==> config.mk <==
export PLATFORM = ihp-sg13g2
export DESIGN_NAME = snes_serializer
export DESIGN_NICKNAME = d
export VERILOG_FILES = /design/src/rtl/snes_pkg.sv /design/src/rtl/snes_sync_edge.sv /design/src/rtl/snes_serializer.sv
export SDC_FILE = /design/constraint.sdc
export NUM_CORES = 1
export LEC_CHECK = 0
export BUFFER_PORTS_ARGS = -buffer_cell sg13g2_buf_1
export CAP_MARGIN = 20
export CORE_MARGIN = 24
export CORE_UTILIZATION = 55
export CTS_CLUSTER_SIZE = 5
export DETAILED_ROUTE_END_ITERATION = 7
export GPL_ROUTABILITY_DRIVEN = 0
export GPL_TIMING_DRIVEN = 0
export PLACE_DENSITY = 0.81
export SKIP_CTS_REPAIR_TIMING = 1
export SLEW_MARGIN = 30
export SYNTH_ARGS = -nofsm -noshare
export SYNTH_HDL_FRONTEND = slang
export SYNTH_SLANG_ARGS = --single-unit
==> constraint.sdc <==
create_clock -name clk -period 1.3 [get_ports clk]
set_input_delay 0.26 -clock clk [delete_from_list [all_inputs] [get_ports clk]]
set_output_delay 0.26 -clock clk [all_outputs]
set_load 0.005 [all_outputs]
==> src/rtl/snes_pkg.sv <==
// Shared types and constants for the SNES controller-port serializer.
// Button indices follow the order the console shifts them out.
`timescale 1ns/1ps
package snes_pkg;

    localparam int unsigned NUM_BUTTONS = 12;
    localparam int unsigned FRAME_BITS  = 16;

    localparam int unsigned BTN_B      = 0;
    localparam int unsigned BTN_Y      = 1;
    localparam int unsigned BTN_SELECT = 2;
    localparam int unsigned BTN_START  = 3;
    localparam int unsigned BTN_UP     = 4;
    localparam int unsigned BTN_DOWN   = 5;
    localparam int unsigned BTN_LEFT   = 6;
    localparam int unsigned BTN_RIGHT  = 7;
    localparam int unsigned BTN_A      = 8;
    localparam int unsigned BTN_X      = 9;
    localparam int unsigned BTN_L      = 10;
    localparam int unsigned BTN_R      = 11;

    typedef enum logic [1:0] {
        IDLE,
        LATCH,
        SHIFT,
        DONE
    } snes_state_t;

endpackage

==> src/rtl/snes_sync_edge.sv <==
// Synchronizes one asynchronous console pin and derives single-cycle edge pulses.
// The extra flop past the synchronizer holds the previous level for edge detection.
`timescale 1ns/1ps
module snes_sync_edge #(
    parameter int unsigned SYNC_STAGES = 2,
    parameter bit          RESET_VAL   = 1'b0
) (
    input  logic clk_i,
    input  logic reset_i,
    input  logic pin_i,
    output logic level_o,
    output logic rise_o,
    output logic fall_o
);

    logic [SYNC_STAGES:0] chain_q;

    // Resetting to the idle level keeps a false edge from appearing out of reset.
    always_ff @(posedge clk_i or posedge reset_i) begin
        if (reset_i) begin
            chain_q <= {(SYNC_STAGES + 1){RESET_VAL}};
        end else begin
            chain_q <= {chain_q[SYNC_STAGES-1:0], pin_i};
        end
    end

    always_comb begin
        level_o = chain_q[SYNC_STAGES-1];
        rise_o  = chain_q[SYNC_STAGES-1] & ~chain_q[SYNC_STAGES];
        fall_o  = ~chain_q[SYNC_STAGES-1] & chain_q[SYNC_STAGES];
    end

endmodule

==> src/rtl/snes_serializer.sv <==
// Controller side of the SNES port: snapshots the button word on console latch and
// shifts it out active-low, one bit per console clock rising edge.
`timescale 1ns/1ps
module snes_serializer #(
    parameter int unsigned NUM_BUTTONS = snes_pkg::NUM_BUTTONS,
    parameter int unsigned FRAME_BITS  = snes_pkg::FRAME_BITS,
    parameter int unsigned SYNC_STAGES = 2
) (
    input  logic                   clk,
    input  logic                   reset,
    input  logic [NUM_BUTTONS-1:0] buttons,
    input  logic                   snes_latch,
    input  logic                   snes_clk,
    output logic                   snes_data,
    output logic                   frame_done,
    output logic                   overrun
);

    import snes_pkg::*;

    localparam int unsigned CNT_W = $clog2(FRAME_BITS);
    localparam logic [CNT_W-1:0] LAST_BIT = CNT_W'(FRAME_BITS - 1);

    logic latch_s, latch_rise, latch_fall;
    logic clk_s, clk_rise, clk_fall;

    snes_sync_edge #(
        .SYNC_STAGES (SYNC_STAGES),
        .RESET_VAL   (1'b0)
    ) u_latch_sync (
        .clk_i   (clk),
        .reset_i (reset),
        .pin_i   (snes_latch),
        .level_o (latch_s),
        .rise_o  (latch_rise),
        .fall_o  (latch_fall)
    );

    snes_sync_edge #(
        .SYNC_STAGES (SYNC_STAGES),
        .RESET_VAL   (1'b1)
    ) u_clk_sync (
        .clk_i   (clk),
        .reset_i (reset),
        .pin_i   (snes_clk),
        .level_o (clk_s),
        .rise_o  (clk_rise),
        .fall_o  (clk_fall)
    );

    // The console samples on the falling edge, so only the rising edge matters here.
    logic unused_clk;
    assign unused_clk = clk_s ^ clk_fall;

    // Bits beyond the live buttons always read as "not pressed".
    logic [FRAME_BITS-1:0] snapshot;
    assign snapshot = {{(FRAME_BITS - NUM_BUTTONS){1'b1}}, ~buttons};

    snes_state_t           state_q;
    logic [FRAME_BITS-1:0] shreg_q;
    logic [CNT_W-1:0]      bit_cnt_q;

    always_ff @(posedge clk or posedge reset) begin
        if (reset) begin
            state_q    <= IDLE;
            shreg_q    <= '1;
            bit_cnt_q  <= '0;
            snes_data  <= 1'b1;
            frame_done <= 1'b0;
            overrun    <= 1'b0;
        end else begin
            frame_done <= 1'b0;
            overrun    <= 1'b0;
            // A new latch always wins, abandoning any frame still being shifted.
            if (latch_rise) begin
                state_q   <= LATCH;
                shreg_q   <= snapshot;
                bit_cnt_q <= '0;
                snes_data <= snapshot[0];
                overrun   <= (state_q == SHIFT);
            end else begin
                unique case (state_q)
                    IDLE: begin
                        snes_data <= 1'b1;
                    end
                    LATCH: begin
                        if (latch_s) begin
                            shreg_q   <= snapshot;
                            bit_cnt_q <= '0;
                            snes_data <= snapshot[0];
                        end else if (latch_fall) begin
                            state_q <= SHIFT;
                        end
                    end
                    SHIFT: begin
                        if (clk_rise) begin
                            shreg_q <= {1'b0, shreg_q[FRAME_BITS-1:1]};
                            if (bit_cnt_q == LAST_BIT) begin
                                state_q    <= DONE;
                                frame_done <= 1'b1;
                                snes_data  <= 1'b0;
                            end else begin
                                bit_cnt_q <= bit_cnt_q + 1'b1;
                                snes_data <= shreg_q[1];
                            end
                        end
                    end
                    DONE: begin
                        snes_data <= 1'b0;
                    end
                endcase
            end
        end
    end

endmodule

Word level (Yosys, flattened, before mapping):

Index checks and enable logic that the tools add are counted.

* bits in registers: 31
* latch bits: 0
* memory bits (writable): 0
* ROM bits: 0
* input port bits: 16
* output and inout bits: 3
* word-level logic and storage cells: 57
* memories: 0

* add/subtract/negate cells: 1
* multiply operators: 0
* div/mod/pow operators: 0
* $lt $le $gt $ge: 0
* equal/unequal tests: 10
* shift operators: 0
* multiplexer cells: 25
* bitwise operators: 7
* reductions and logical operators: 6

Operators by type and width (number)
* $mux 16: 3
* $pmux 16 s2: 1
* $mux 4: 4
* $ne 3x3->1 const B: 4
* $not 12->12: 1
* $mux 2: 5
* $mux 1: 9
* $pmux 4 s2: 1
* $ne 3x2->1 const B: 2
* $reduce_and 5->1: 1
* $add 4x1->4 const B: 1
* $eq 2x2->1 const B: 2
* $eq 4x4->1 const B: 1
* $pmux 1 s4: 1
* $pmux 2 s2: 1
* $reduce_and 4->1: 1
* $and 1x1->1: 3
* $not 1->1: 3
* $reduce_and 3->1: 1
* $reduce_bool 3->1: 1
* $eq 2x1->1 const B: 1
* $logic_not 2->1: 1
* $reduce_and 2->1: 1

Longest topological paths before layout:

Gate-level depths: netlist of the first run.

* depth in word-level cells: 6
* depth in mapped cells: 7
* mapped depth without buffers: 4

By module:

From an unflattened synthesis of the first run, not the netlist that was laid out.

* cells, all modules: 135
* area, all modules: 2443.4 um^2

Modules (own cells, without submodules)
* snes_serializer: instances 1, cells an instance 121, area an instance 2084.2 um^2, sequential area each 1175.7 um^2
* snes_sync_edge (u_clk_sync): instances 1, cells an instance 8, area an instance 188.7 um^2, sequential area each 147.0 um^2
* snes_sync_edge (u_latch_sync): instances 1, cells an instance 6, area an instance 170.6 um^2, sequential area each 147.0 um^2

Least setup slack after synthesis of the first run:

No wires, ideal clock.

* kind: register to register
* from: register state_q[1]
* to: register bit_cnt_q[0]
* library setup time: 0.122 ns
* arrival time: 0.795 ns
* data required time: 1.178 ns
* setup slack: 0.383 ns
* cell stages (with the launch flop): 6
* path buffers: 1
* clock period less this slack: 0.917 ns
* cell sequence: dfrbpq_1 nor2b_1 and2_1 or2_1 buf_8 mux2_1

* word-level cells in the longest chain between the ends: 3
* elaborated cells on any way between the ends: 9
* classes of those cells: eq/ne: 5; mux: 2; reduce/logical: 2

RTL lines
* start: declaration: line snes_serializer.sv:59 `snes_state_t state_q;`
* start signal: assignment: line snes_serializer.sv:65 `state_q <= IDLE;`
* start signal: assignment: line snes_serializer.sv:76 `state_q <= LATCH;`
* start signal: assignment: line snes_serializer.sv:92 `state_q <= SHIFT;`
* $eq 2x2->1 / $eq 2x1->1 (equally long branches): line snes_serializer.sv:82 `unique case (state_q)`
* $ne 3x3->1 (no source line), or another cell as far along
* $reduce_and 4->1 (no source line) / $mux 4 (equally long branches)
* end signal: assignment: line snes_serializer.sv:103 `bit_cnt_q <= bit_cnt_q + 1'b1;`
* end: declaration: line snes_serializer.sv:61 `logic [CNT_W-1:0] bit_cnt_q;`

Several ways; a longest one is shown, not always the timed one.
A chain may end at the register's enable or synchronous reset.

Worst setup path in the final report of the first run:

* from: register state_q[1]
* to: register shreg_q[15]

* word-level cells in the longest chain between the ends: 3
* elaborated cells on any way between the ends: 8
* classes of those cells: eq/ne: 4; mux: 2; reduce/logical: 2

RTL lines
* $eq 2x1->1 / $eq 2x2->1 (equally long branches): line snes_serializer.sv:82
* $ne 3x2->1 (no source line), or another cell as far along
* $reduce_and 3->1 (no source line) / $mux 16 (equally long branches)
* end signal: assignment: line snes_serializer.sv:77 `shreg_q <= snapshot;`
* end signal: assignment: line snes_serializer.sv:88 `shreg_q <= snapshot;`
* end signal: assignment: line snes_serializer.sv:97 `shreg_q <= {1'b0, shreg_q[FRAME_BITS-1:1]};`
* end: declaration: line snes_serializer.sv:60 `logic [FRAME_BITS-1:0] shreg_q;`

Several ways; a longest one is shown, not always the timed one.

==> flow_summary.yaml, run 1 <==
power_and_ir_drop:
  p_sw_uw: 348
  clock_power_share_pct: 17.3
  ir_drop_mv: 6.23
  netSwitchingFraction_pct: 17.7
  seq_power_share_pct: 71.4
  combinationalPowerShare_pct: 11.3
  powerDensity_nw_per_um2: 705
  internal_power_mw: 1.62
  p_leak_nw: 94.1
die:
  ios: 19
  rows: 16
  n_tap_cell: 0
  chipWidth_um: 115
  dieArea_um2: 13100
  initial_core_util_pct: 60.9
  dieHeight_um: 115
  core_area_um2: 4010
worst_setup_path:
  cp-start-kind: "flip-flop"
  end_kind: "flip-flop"
  crit_family: "buffers and inverters"
  cp_slowest_cell: "dfrbpq_2"
  critPathBufInv: 4
  required_ns: 1.42
  cp_data_arrival_time_ns: 1.34
  cp_max_fo: 8
  path_class: "flip-flop to flip-flop"
  cpMostUsedCell: "buf_2"
  cp_cell_sequence: "nor2b_2 -> and2_2 -> or2_1 -> buf_8 -> buf_2 -> buf_16 -> buf_2 -> o21ai_1"
  cpPeakStageDelay_ns: 0.22
cells_and_area:
  final_cell_mix: "31 x buf_1, 29 x dfrbpq_1, 27 x inv_1, 21 x o21ai_1, 15 x a22oi_1"
  final_common_cell: "buf_1"
  final_util_pct: 69.5
  final_cells: 174
  drive_gt1_share_pct: 14.9
  n_antenna_cell: 0
  layout.nets: 190
  area_delta_synth_final_pct: 14.2
grt:
  antenna_found_initial: 0
  grt_pass1_wl_um: 6630
  grt_use_total_pct: 4.86
  grt_start_max_net_pins: 9
  grt_overflow: 0
  grt_pass1_vias: 1086
timing:
  finClkSkew_ns: 0.00760
  hold_viol: 0
  fin_crit_sh_pct: 93.6
  setup_viol: 0
  period_needed_ns: 1.22
  hold_slack_ns: 0.0999
  rsz0062_at_grt: "false"
  drv_fanout: 0
  final_max_slew_viol_count: 0
  relSlewSlack_pct: 90.6
  fmax_mhz: 822
  worst_slew_pin_slew_ns: 0.235
place:
  port_buffers: 18
  dpl.hpwl_um: 3050
  placed_cells: 157
routing:
  drc: 0
  dr_wl_metal4_um: 269
  route.antenna.remaining_nets: 0
  routed_wl_um: 4080
  wl_metal3_um: 1600
  drt_iter0_drc: 40
  drt_pass1_iterations: 4
  wl_metal2_um: 2210
  via_per_inst: 5.99
  via_count: 1042
  avgRoutedWirePerCell_um: 23.5
clocking:
  clk_pin_slew_ns: 0.05
  clock_latency_ns: 0.24
  root_buffer: "buf_2"
  htree_num_levels: 3
  cts_tree: "done"
  cts_made_buffers: 9
  clockBufferDepth: 2
  cts.sinks: 30
synthesis:
  synthTopCellsByArea: "dfrbpq_1 60%, o21ai_1 7.8%, a22oi_1 6.7%"
  avgSynthCellArea_um2: 18.8
  netlist_instances: 130
  synth-seq-area-share_pct: 60.3
  syn_area_um2: 2440
  syn-num-nets: 146
  synth_top_area_share_pct: 60.3
  synth_cell_type_count: 24
  yosysWarnings: 1
  ys_seq_elements: 30
  ys_dominant_reg_cell: "dfrbpq_1"
  synth_top_area_cell: "dfrbpq_1"
run:
  drv_cap: 0
outcome:
  status: "finished clean"
min_path:
  holdCritPathClass: "primary input to flip-flop"
-- power by group through the flow --
stage | combinational [mW] | clock, mW | sequential, mW
floorplan | 0.156 | 0 | 1.41
global placement | 0.191 | 0 | 1.41
detailed placement | 0.211 | 0 | 1.42
CTS | 0.212 | 0.345 | 1.40
global route | 0.249 | 0.379 | 1.41
finish | 0.222 | 0.339 | 1.40
-- sequential cells by signal (all words and copies together), names as in the netlist --
name,flops
bit_cnt_q,4
frame_done,1
overrun,1
shreg_q,15
snes_data,1
state_q,2
u_clk_sync.chain_q,3
u_latch_sync.chain_q,3
-- area by class of cell --
cell class	instances	area (um2)
Inverter	26	143
Clock inverter	2	10.9
Clock buffer	9	81.6
Buffer	5	125
Fill cell	183	1220
Multi-Input combinational cell	69	709
Sequential cell	30	1470
Timing Repair Buffer	33	243
-- logic make-up after synthesis --
group / synth area share, %
compound gates: 17.4
buf+inv: 11.0
flops: 60.3
simple gates: 9.82
mux: 1.49
-- per-stage QoR --
stage / total power [mW] / TNS, ns / instance area [um2] / setup slack [ns]
after floorplan: 1.56 / 0 / 2440 / 0.314
after global placement: 1.60 / 0 / 2570 / 0.0877
after detailed placement: 1.63 / -1.33 / 2630 / -0.186
after CTS: 1.96 / -1.45 / 2730 / -0.191
after global routing: 2.04 / 0 / 2790 / 0.0117
final: 1.96 / 0 / 2790 / 0.0828
-- synthesized netlist by cell type (all sizes together) (2+ instances only) --
master	n
dfrbpq	30
inv	26
o21ai	21
a22oi	15
nand2	6
buf	5
and2	4
nor2b	4
a21o	3
a21oi	3
nand2b	3
nor2	3
mux2	2
nor4	2
-- path summary, 6_finish.rpt --
kind                                  startpoint                       to  slack (ns)  cells after the start
max                                   state_q[1]              shreg_q[15]        0.08                      8
min                                   snes_latch  u_latch_sync.chain_q[0]         0.1                      1
max reg2reg                           state_q[1]              shreg_q[15]        0.08                      8
min reg2reg                u_clk_sync.chain_q[0]    u_clk_sync.chain_q[1]        0.20                      0
max in group asynchronous                  reset               shreg_q[3]        0.38                      5
min in group asynchronous                  reset  u_latch_sync.chain_q[0]        0.34                      3
-- worst register-to-register path, stage delays in order, from the launching register on --
cell and delay, ns:
dfrbpq_2 0.22, nor2b_2 0.13, and2_2 0.14, or2_1 0.10, buf_8 0.08, buf_2 0.14, buf_16 0.11, buf_2 0.12
o21ai_1 0.08
-- per-layer routing --
| layer | vias to the layer above | part of all wire (%) | GRT usage (%) |
|---|---|---|---|
| Metal5 | - | 0 | 0 |
| Metal4 | 0 | 6.6 | 0.406 |
| Metal3 | 38 | 39 | 7.00 |
| Metal2 | 462 | 54 | 12.8 |
| Metal1 | 542 | - | - |
Power figures use the tool's default switching activity.
==> inputs of run 2 (changes only) <==
--- a/config.mk
+++ b/config.mk
@@ -16,2 +16,3 @@
 export PLACE_DENSITY = 0.81
+export RECOVER_POWER = 100
 export SKIP_CTS_REPAIR_TIMING = 1
--- a/constraint.sdc
+++ b/constraint.sdc
@@ -3,2 +3,2 @@
 set_output_delay 0.26 -clock clk [all_outputs]
-set_load 0.005 [all_outputs]
+set_load 0.02 [all_outputs]
==> run 2 against run 1 <==
  * Power rose by 0.25%
  * Critical endpoint unchanged
  * Combinational power up 2%
  * Sequential power about the same
  * Critical path depth did not move
==> flow_summary.yaml, run 2 (same netlist as run 1, synthesis figures left out) <==
grt:
  grt_use_total_pct: 4.86
  grt_pass1_wl_um: 6630
  grt_overflow: 0
  grt_start_max_net_pins: 9
  grt_pass1_vias: 1086
  antenna_found_initial: 0
power_and_ir_drop:
  ir_drop_mv: 6.23
  powerDensity_nw_per_um2: 708
  p_leak_nw: 94.0
outcome:
  status: "finished clean"
cells_and_area:
  final_cells: 174
  n_fill_cell: 184
  drive_gt1_share_pct: 14.4
  largest_reg_flops: 15
  top_register: "shreg_q"
  layout.nets: 190
  n_antenna_cell: 0
  final_cell_mix: "31 x buf_1, 29 x dfrbpq_1, 27 x inv_1, 21 x o21ai_1, 15 x a22oi_1"
  top_regs: "shreg_q (15), bit_cnt_q (4)"
  area_delta_synth_final_pct: 14.1
  final-seq-area_um2: 1470
  multi_input_area_um2: 706
  final_util_pct: 69.4
  final_common_cell: "buf_1"
clocking:
  cts_made_buffers: 9
  cts.sinks: 30
  clockBufferDepth: 2
  cts_tree: "done"
  htree_num_levels: 3
  clk_pin_slew_ns: 0.05
  clock_latency_ns: 0.24
  root_buffer: "buf_2"
routing:
  drt_iter0_drc: 40
  drt_pass1_iterations: 4
  route.antenna.remaining_nets: 0
  wl_metal3_um: 1610
  routed_wl_um: 4080
  via_count: 1041
  avgRoutedWirePerCell_um: 23.5
  dr_wl_metal4_um: 268
  wl_metal2_um: 2210
  drc: 0
  via_per_inst: 5.98
die:
  rows: 16
  initial_core_util_pct: 60.9
  ios: 19
  core_area_um2: 4010
  dieHeight_um: 115
  chipWidth_um: 115
  dieArea_um2: 13100
  n_tap_cell: 0
timing:
  relSlewSlack_pct: 90.6
  rsz0062_at_grt: "false"
  fin_crit_sh_pct: 93.7
  fmax_mhz: 821
  setup_viol: 0
  finClkSkew_ns: 0.00760
  final_max_slew_viol_count: 0
  worst_slew_pin_slew_ns: 0.235
  period_needed_ns: 1.22
  hold_viol: 0
  drv_fanout: 0
worst_setup_path:
  cp_max_fo: 8
  cp_slowest_cell: "dfrbpq_2"
  rr_startpoint: "state_q[1]"
  timing.rr.end: "shreg_q[15]"
  crit_family: "buffers and inverters"
  startpoint: "state_q[1]"
  ff2ff_path_depth: 8
  end_kind: "flip-flop"
  cp_num_cells: 8
  cpMostUsedCell: "buf_2"
  cpPeakStageDelay_ns: 0.22
  critPathBufInv: 4
  required_ns: 1.42
  cp_cell_sequence: "nor2b_2 -> and2_2 -> or2_1 -> buf_8 -> buf_2 -> buf_16 -> buf_2 -> o21ai_1"
  crit_end: "shreg_q[15]"
  path_class: "flip-flop to flip-flop"
  cp_data_arrival_time_ns: 1.34
  reg2reg_slack_ns: 0.08
  cp-start-kind: "flip-flop"
min_path:
  holdCritPathClass: "primary input to flip-flop"
run:
  drv_cap: 0
place:
  port_buffers: 18
  placed_cells: 157
  dpl.hpwl_um: 3050
-- run 2: cell types whose count changed in the layout (fill, tap and decap cells not counted) --
| cell | previous run | this run |
|---|---|---|
| nor2b_2 | 3 | 2 |
| nor2b_1 | 1 | 2 |
-- run 2: how the worst min path moves through the flow --
stage | slack [ns] | startpoint | endpoint | cells past startpoint
6_report | 0.1 | snes_latch | u_latch_sync.chain_q[0] | 1
5_1_grt | 0.08 | snes_latch | u_latch_sync.chain_q[0] | 1
4_1_cts | 0.1 | snes_latch | u_latch_sync.chain_q[0] | 1
3_5_place_dp | 0.18 | u_latch_sync.chain_q[0] | u_latch_sync.chain_q[1] | 0
3_3_place_gp | 0.19 | u_latch_sync.chain_q[0] | u_latch_sync.chain_q[1] | 0
2_1_floorplan | 0.18 | u_clk_sync.chain_q[0] | u_clk_sync.chain_q[1] | 0
-- run 2: power by group --
group	switching, mW	internal [mW]
registers	0.0387	1.36
logic	0.115	0.112
clock network	0.200	0.140
total	0.354	1.62
-- run 2: final cells by class --
cell class	count	area share (%)
clock inverter	2	0.391
sequential	30	52.9
buffer	5	4.50
multi-input combinational	69	25.4
timing repair buffer	33	8.74
inverter	26	5.15
clock buffer	9	2.94
-- run 2: metrics by stage --
stage | instance area, um2 | power, mW | hold WS (ns) | TNS (ns) | worst slack, ns
4_1_cts | 2730 | 1.96 | 0.0977 | -1.45 | -0.191
3_5_place_dp | 2630 | 1.63 | 0.184 | -1.33 | -0.186
6_report | 2780 | 1.97 | 0.0999 | 0 | 0.0824
5_1_grt | 2780 | 2.04 | 0.0777 | 0 | 0.0117
3_3_place_gp | 2570 | 1.61 | 0.186 | 0 | 0.0877
2_1_floorplan | 2440 | 1.57 | 0.184 | 0 | 0.314
-- run 2: worst reg2reg max path, delay by kind of cell, from the launching register on --
kind / cells / stage delay, ns
buf+inv: 4 / 0.45
flops: 1 / 0.22
compound gates: 1 / 0.08
simple gates: 3 / 0.37
-- run 2: metal layers --
layer | track usage, % | up-vias | share of wire, %
Metal1 | - | 541 | -
Metal2 | 12.8 | 462 | 54
Metal3 | 7.00 | 38 | 39
Metal4 | 0.406 | 0 | 6.6
Metal5 | 0 | - | 0
==> inputs of run 3 (changes only) <==
Settings changed: CTS_BUF_LIST from default to sg13g2_buf_4.
==> run 3 against run 2 <==
  * First-iteration DRC count grew 48%
  * Register-to-register slack is essentially flat
  * Utilization grew 1.0 points
  * Sequential share of layout area shrank 0.78 points
  * Non-clock buffer count shrank 1
  * Critical path type unchanged
  * Highest routed layer unchanged
==> flow_summary.yaml, run 3 (same netlist as run 1, synthesis figures left out) <==
worst_setup_path:
  cp_max_fo: 8
  cp_data_arrival_time_ns: 1.30
  required_ns: 1.39
  cp-start-kind: "flip-flop"
  path_class: "flip-flop to flip-flop"
  rr_startpoint: "state_q[1]"
  reg2reg_slack_ns: 0.1
  ff2ff_path_depth: 8
  crit_end: "shreg_q[15]"
  startpoint: "state_q[1]"
  timing.rr.end: "shreg_q[15]"
  end_kind: "flip-flop"
timing:
  relSlewSlack_pct: 90.7
  final_max_slew_viol_count: 0
  setup_viol: 0
  finalSetupTns_ns: 0
  fmax_mhz: 831
  hold_slack_ns: 0.124
  hold_viol: 0
  finClkSkew_ns: 0.00527
  rsz0062_at_grt: "false"
  layout_setup_ws_ns: 0.0961
  period_needed_ns: 1.20
  drv_fanout: 0
  fin_crit_sh_pct: 92.6
  worst_slew_pin_slew_ns: 0.232
routing:
  wl_metal3_um: 1610
  avgRoutedWirePerCell_um: 23.2
  route.antenna.remaining_nets: 0
  via_count: 1023
  drc: 0
  drt_pass1_iterations: 4
  drt_iter0_drc: 59
  via_per_inst: 5.91
  dr_wl_metal4_um: 120
  routed_wl_um: 4020
  wl_metal2_um: 2290
clocking:
  cts_tree: "done"
  cts.sinks: 30
  cts_made_buffers: 9
  clockBufferDepth: 2
  clock_latency_ns: 0.21
  clk_pin_slew_ns: 0.04
  root_buffer: "buf_4"
  htree_num_levels: 3
cells_and_area:
  top_register: "shreg_q"
  layout.nets: 189
  final_common_cell: "buf_1"
  top_regs: "shreg_q (15), bit_cnt_q (4)"
  final_cells: 173
  area_delta_synth_final_pct: 15.8
  largest_reg_flops: 15
  n_antenna_cell: 0
  n_fill_cell: 179
  drive_gt1_share_pct: 14.5
  final_cell_mix: "30 x buf_1, 29 x dfrbpq_1, 27 x inv_1, 21 x o21ai_1, 15 x a22oi_1"
  final_util_pct: 70.5
outcome:
  status: "finished clean"
place:
  port_buffers: 18
  placed_cells: 157
  dp_slack_ns: -0.186
  dpl.hpwl_um: 3050
power_and_ir_drop:
  netSwitchingFraction_pct: 17.4
  p_sw_uw: 365
  powerDensity_nw_per_um2: 744
  internal_power_mw: 1.74
  clock_power_share_pct: 22.3
  combinationalPowerShare_pct: 10.8
  p_leak_nw: 92.9
  ir_drop_mv: 4.30
  seq_power_share_pct: 66.9
grt:
  grt_pass1_wl_um: 6650
  grt_pass1_vias: 1071
  grt_start_max_net_pins: 9
  grt_overflow: 0
  grt_use_total_pct: 4.90
  antenna_found_initial: 0
die:
  initial_core_util_pct: 60.9
  chipWidth_um: 115
  rows: 16
  n_tap_cell: 0
  dieArea_um2: 13100
  ios: 19
  dieHeight_um: 115
  core_area_um2: 4010
min_path:
  holdCritPathClass: "primary input to flip-flop"
run:
  drv_cap: 0
## run 3: cell types whose count changed in the layout (fill, tap and decap cells not counted)
| cell | delta |
|---|---|
| buf_4 | +9 |
| buf_1 | -1 |
| buf_2 | -9 |
## run 3: worst min-delay path by stage
| stage | endpoint | start | cells past startpoint |
|---|---|---|---|
| 2_1_floorplan | u_clk_sync.chain_q[1] | u_clk_sync.chain_q[0] | 0 |
| 3_3_place_gp | u_latch_sync.chain_q[1] | u_latch_sync.chain_q[0] | 0 |
| 3_5_place_dp | u_latch_sync.chain_q[1] | u_latch_sync.chain_q[0] | 0 |
| 4_1_cts | u_latch_sync.chain_q[0] | snes_latch | 1 |
| 5_1_grt | u_latch_sync.chain_q[0] | snes_latch | 1 |
| 6_report | u_latch_sync.chain_q[0] | snes_latch | 1 |
## run 3: power groups by stage
stage	registers, mW	logic (mW)	clock network (mW)
floorplan	1.41	0.161	0
global placement	1.41	0.197	0
detailed placement	1.42	0.216	0
CTS	1.41	0.218	0.476
global route	1.42	0.254	0.513
finish	1.41	0.227	0.468
## run 3: stage by stage
stage               power [mW]  cell area, um2
finish                    2.10            2820
CTS                       2.10            2780
detailed placement        1.63            2630
global route              2.18            2820
floorplan                 1.57            2440
global placement          1.61            2570
## run 3: final cells by class
class | instances | area (um2) | area share (%)
Inverter | 26 | 143 | 5.08
Clock inverter | 2 | 10.9 | 0.386
Sequential cell | 30 | 1470 | 52.1
Clock buffer | 9 | 131 | 4.63
Buffer | 5 | 125 | 4.43
Timing Repair Buffer | 32 | 236 | 8.35
Multi-Input combinational cell | 69 | 706 | 25.0
## run 3: critical path, stage by stage (launching register included)
cell	delay, ns
dfrbpq_2	0.21
nor2b_2	0.13
and2_2	0.14
or2_1	0.09
buf_8	0.08
buf_2	0.14
buf_16	0.10
buf_2	0.12
o21ai_1	0.08
## run 3: metal layers
| layer | global-route usage [%] | part of all wire, % | vias up |
|---|---|---|---|
| Metal1 | - | - | 541 |
| Metal2 | 13.3 | 57 | 458 |
| Metal3 | 6.95 | 40 | 24 |
| Metal4 | 0.148 | 3.0 | 0 |
| Metal5 | 0 | 0 | - |
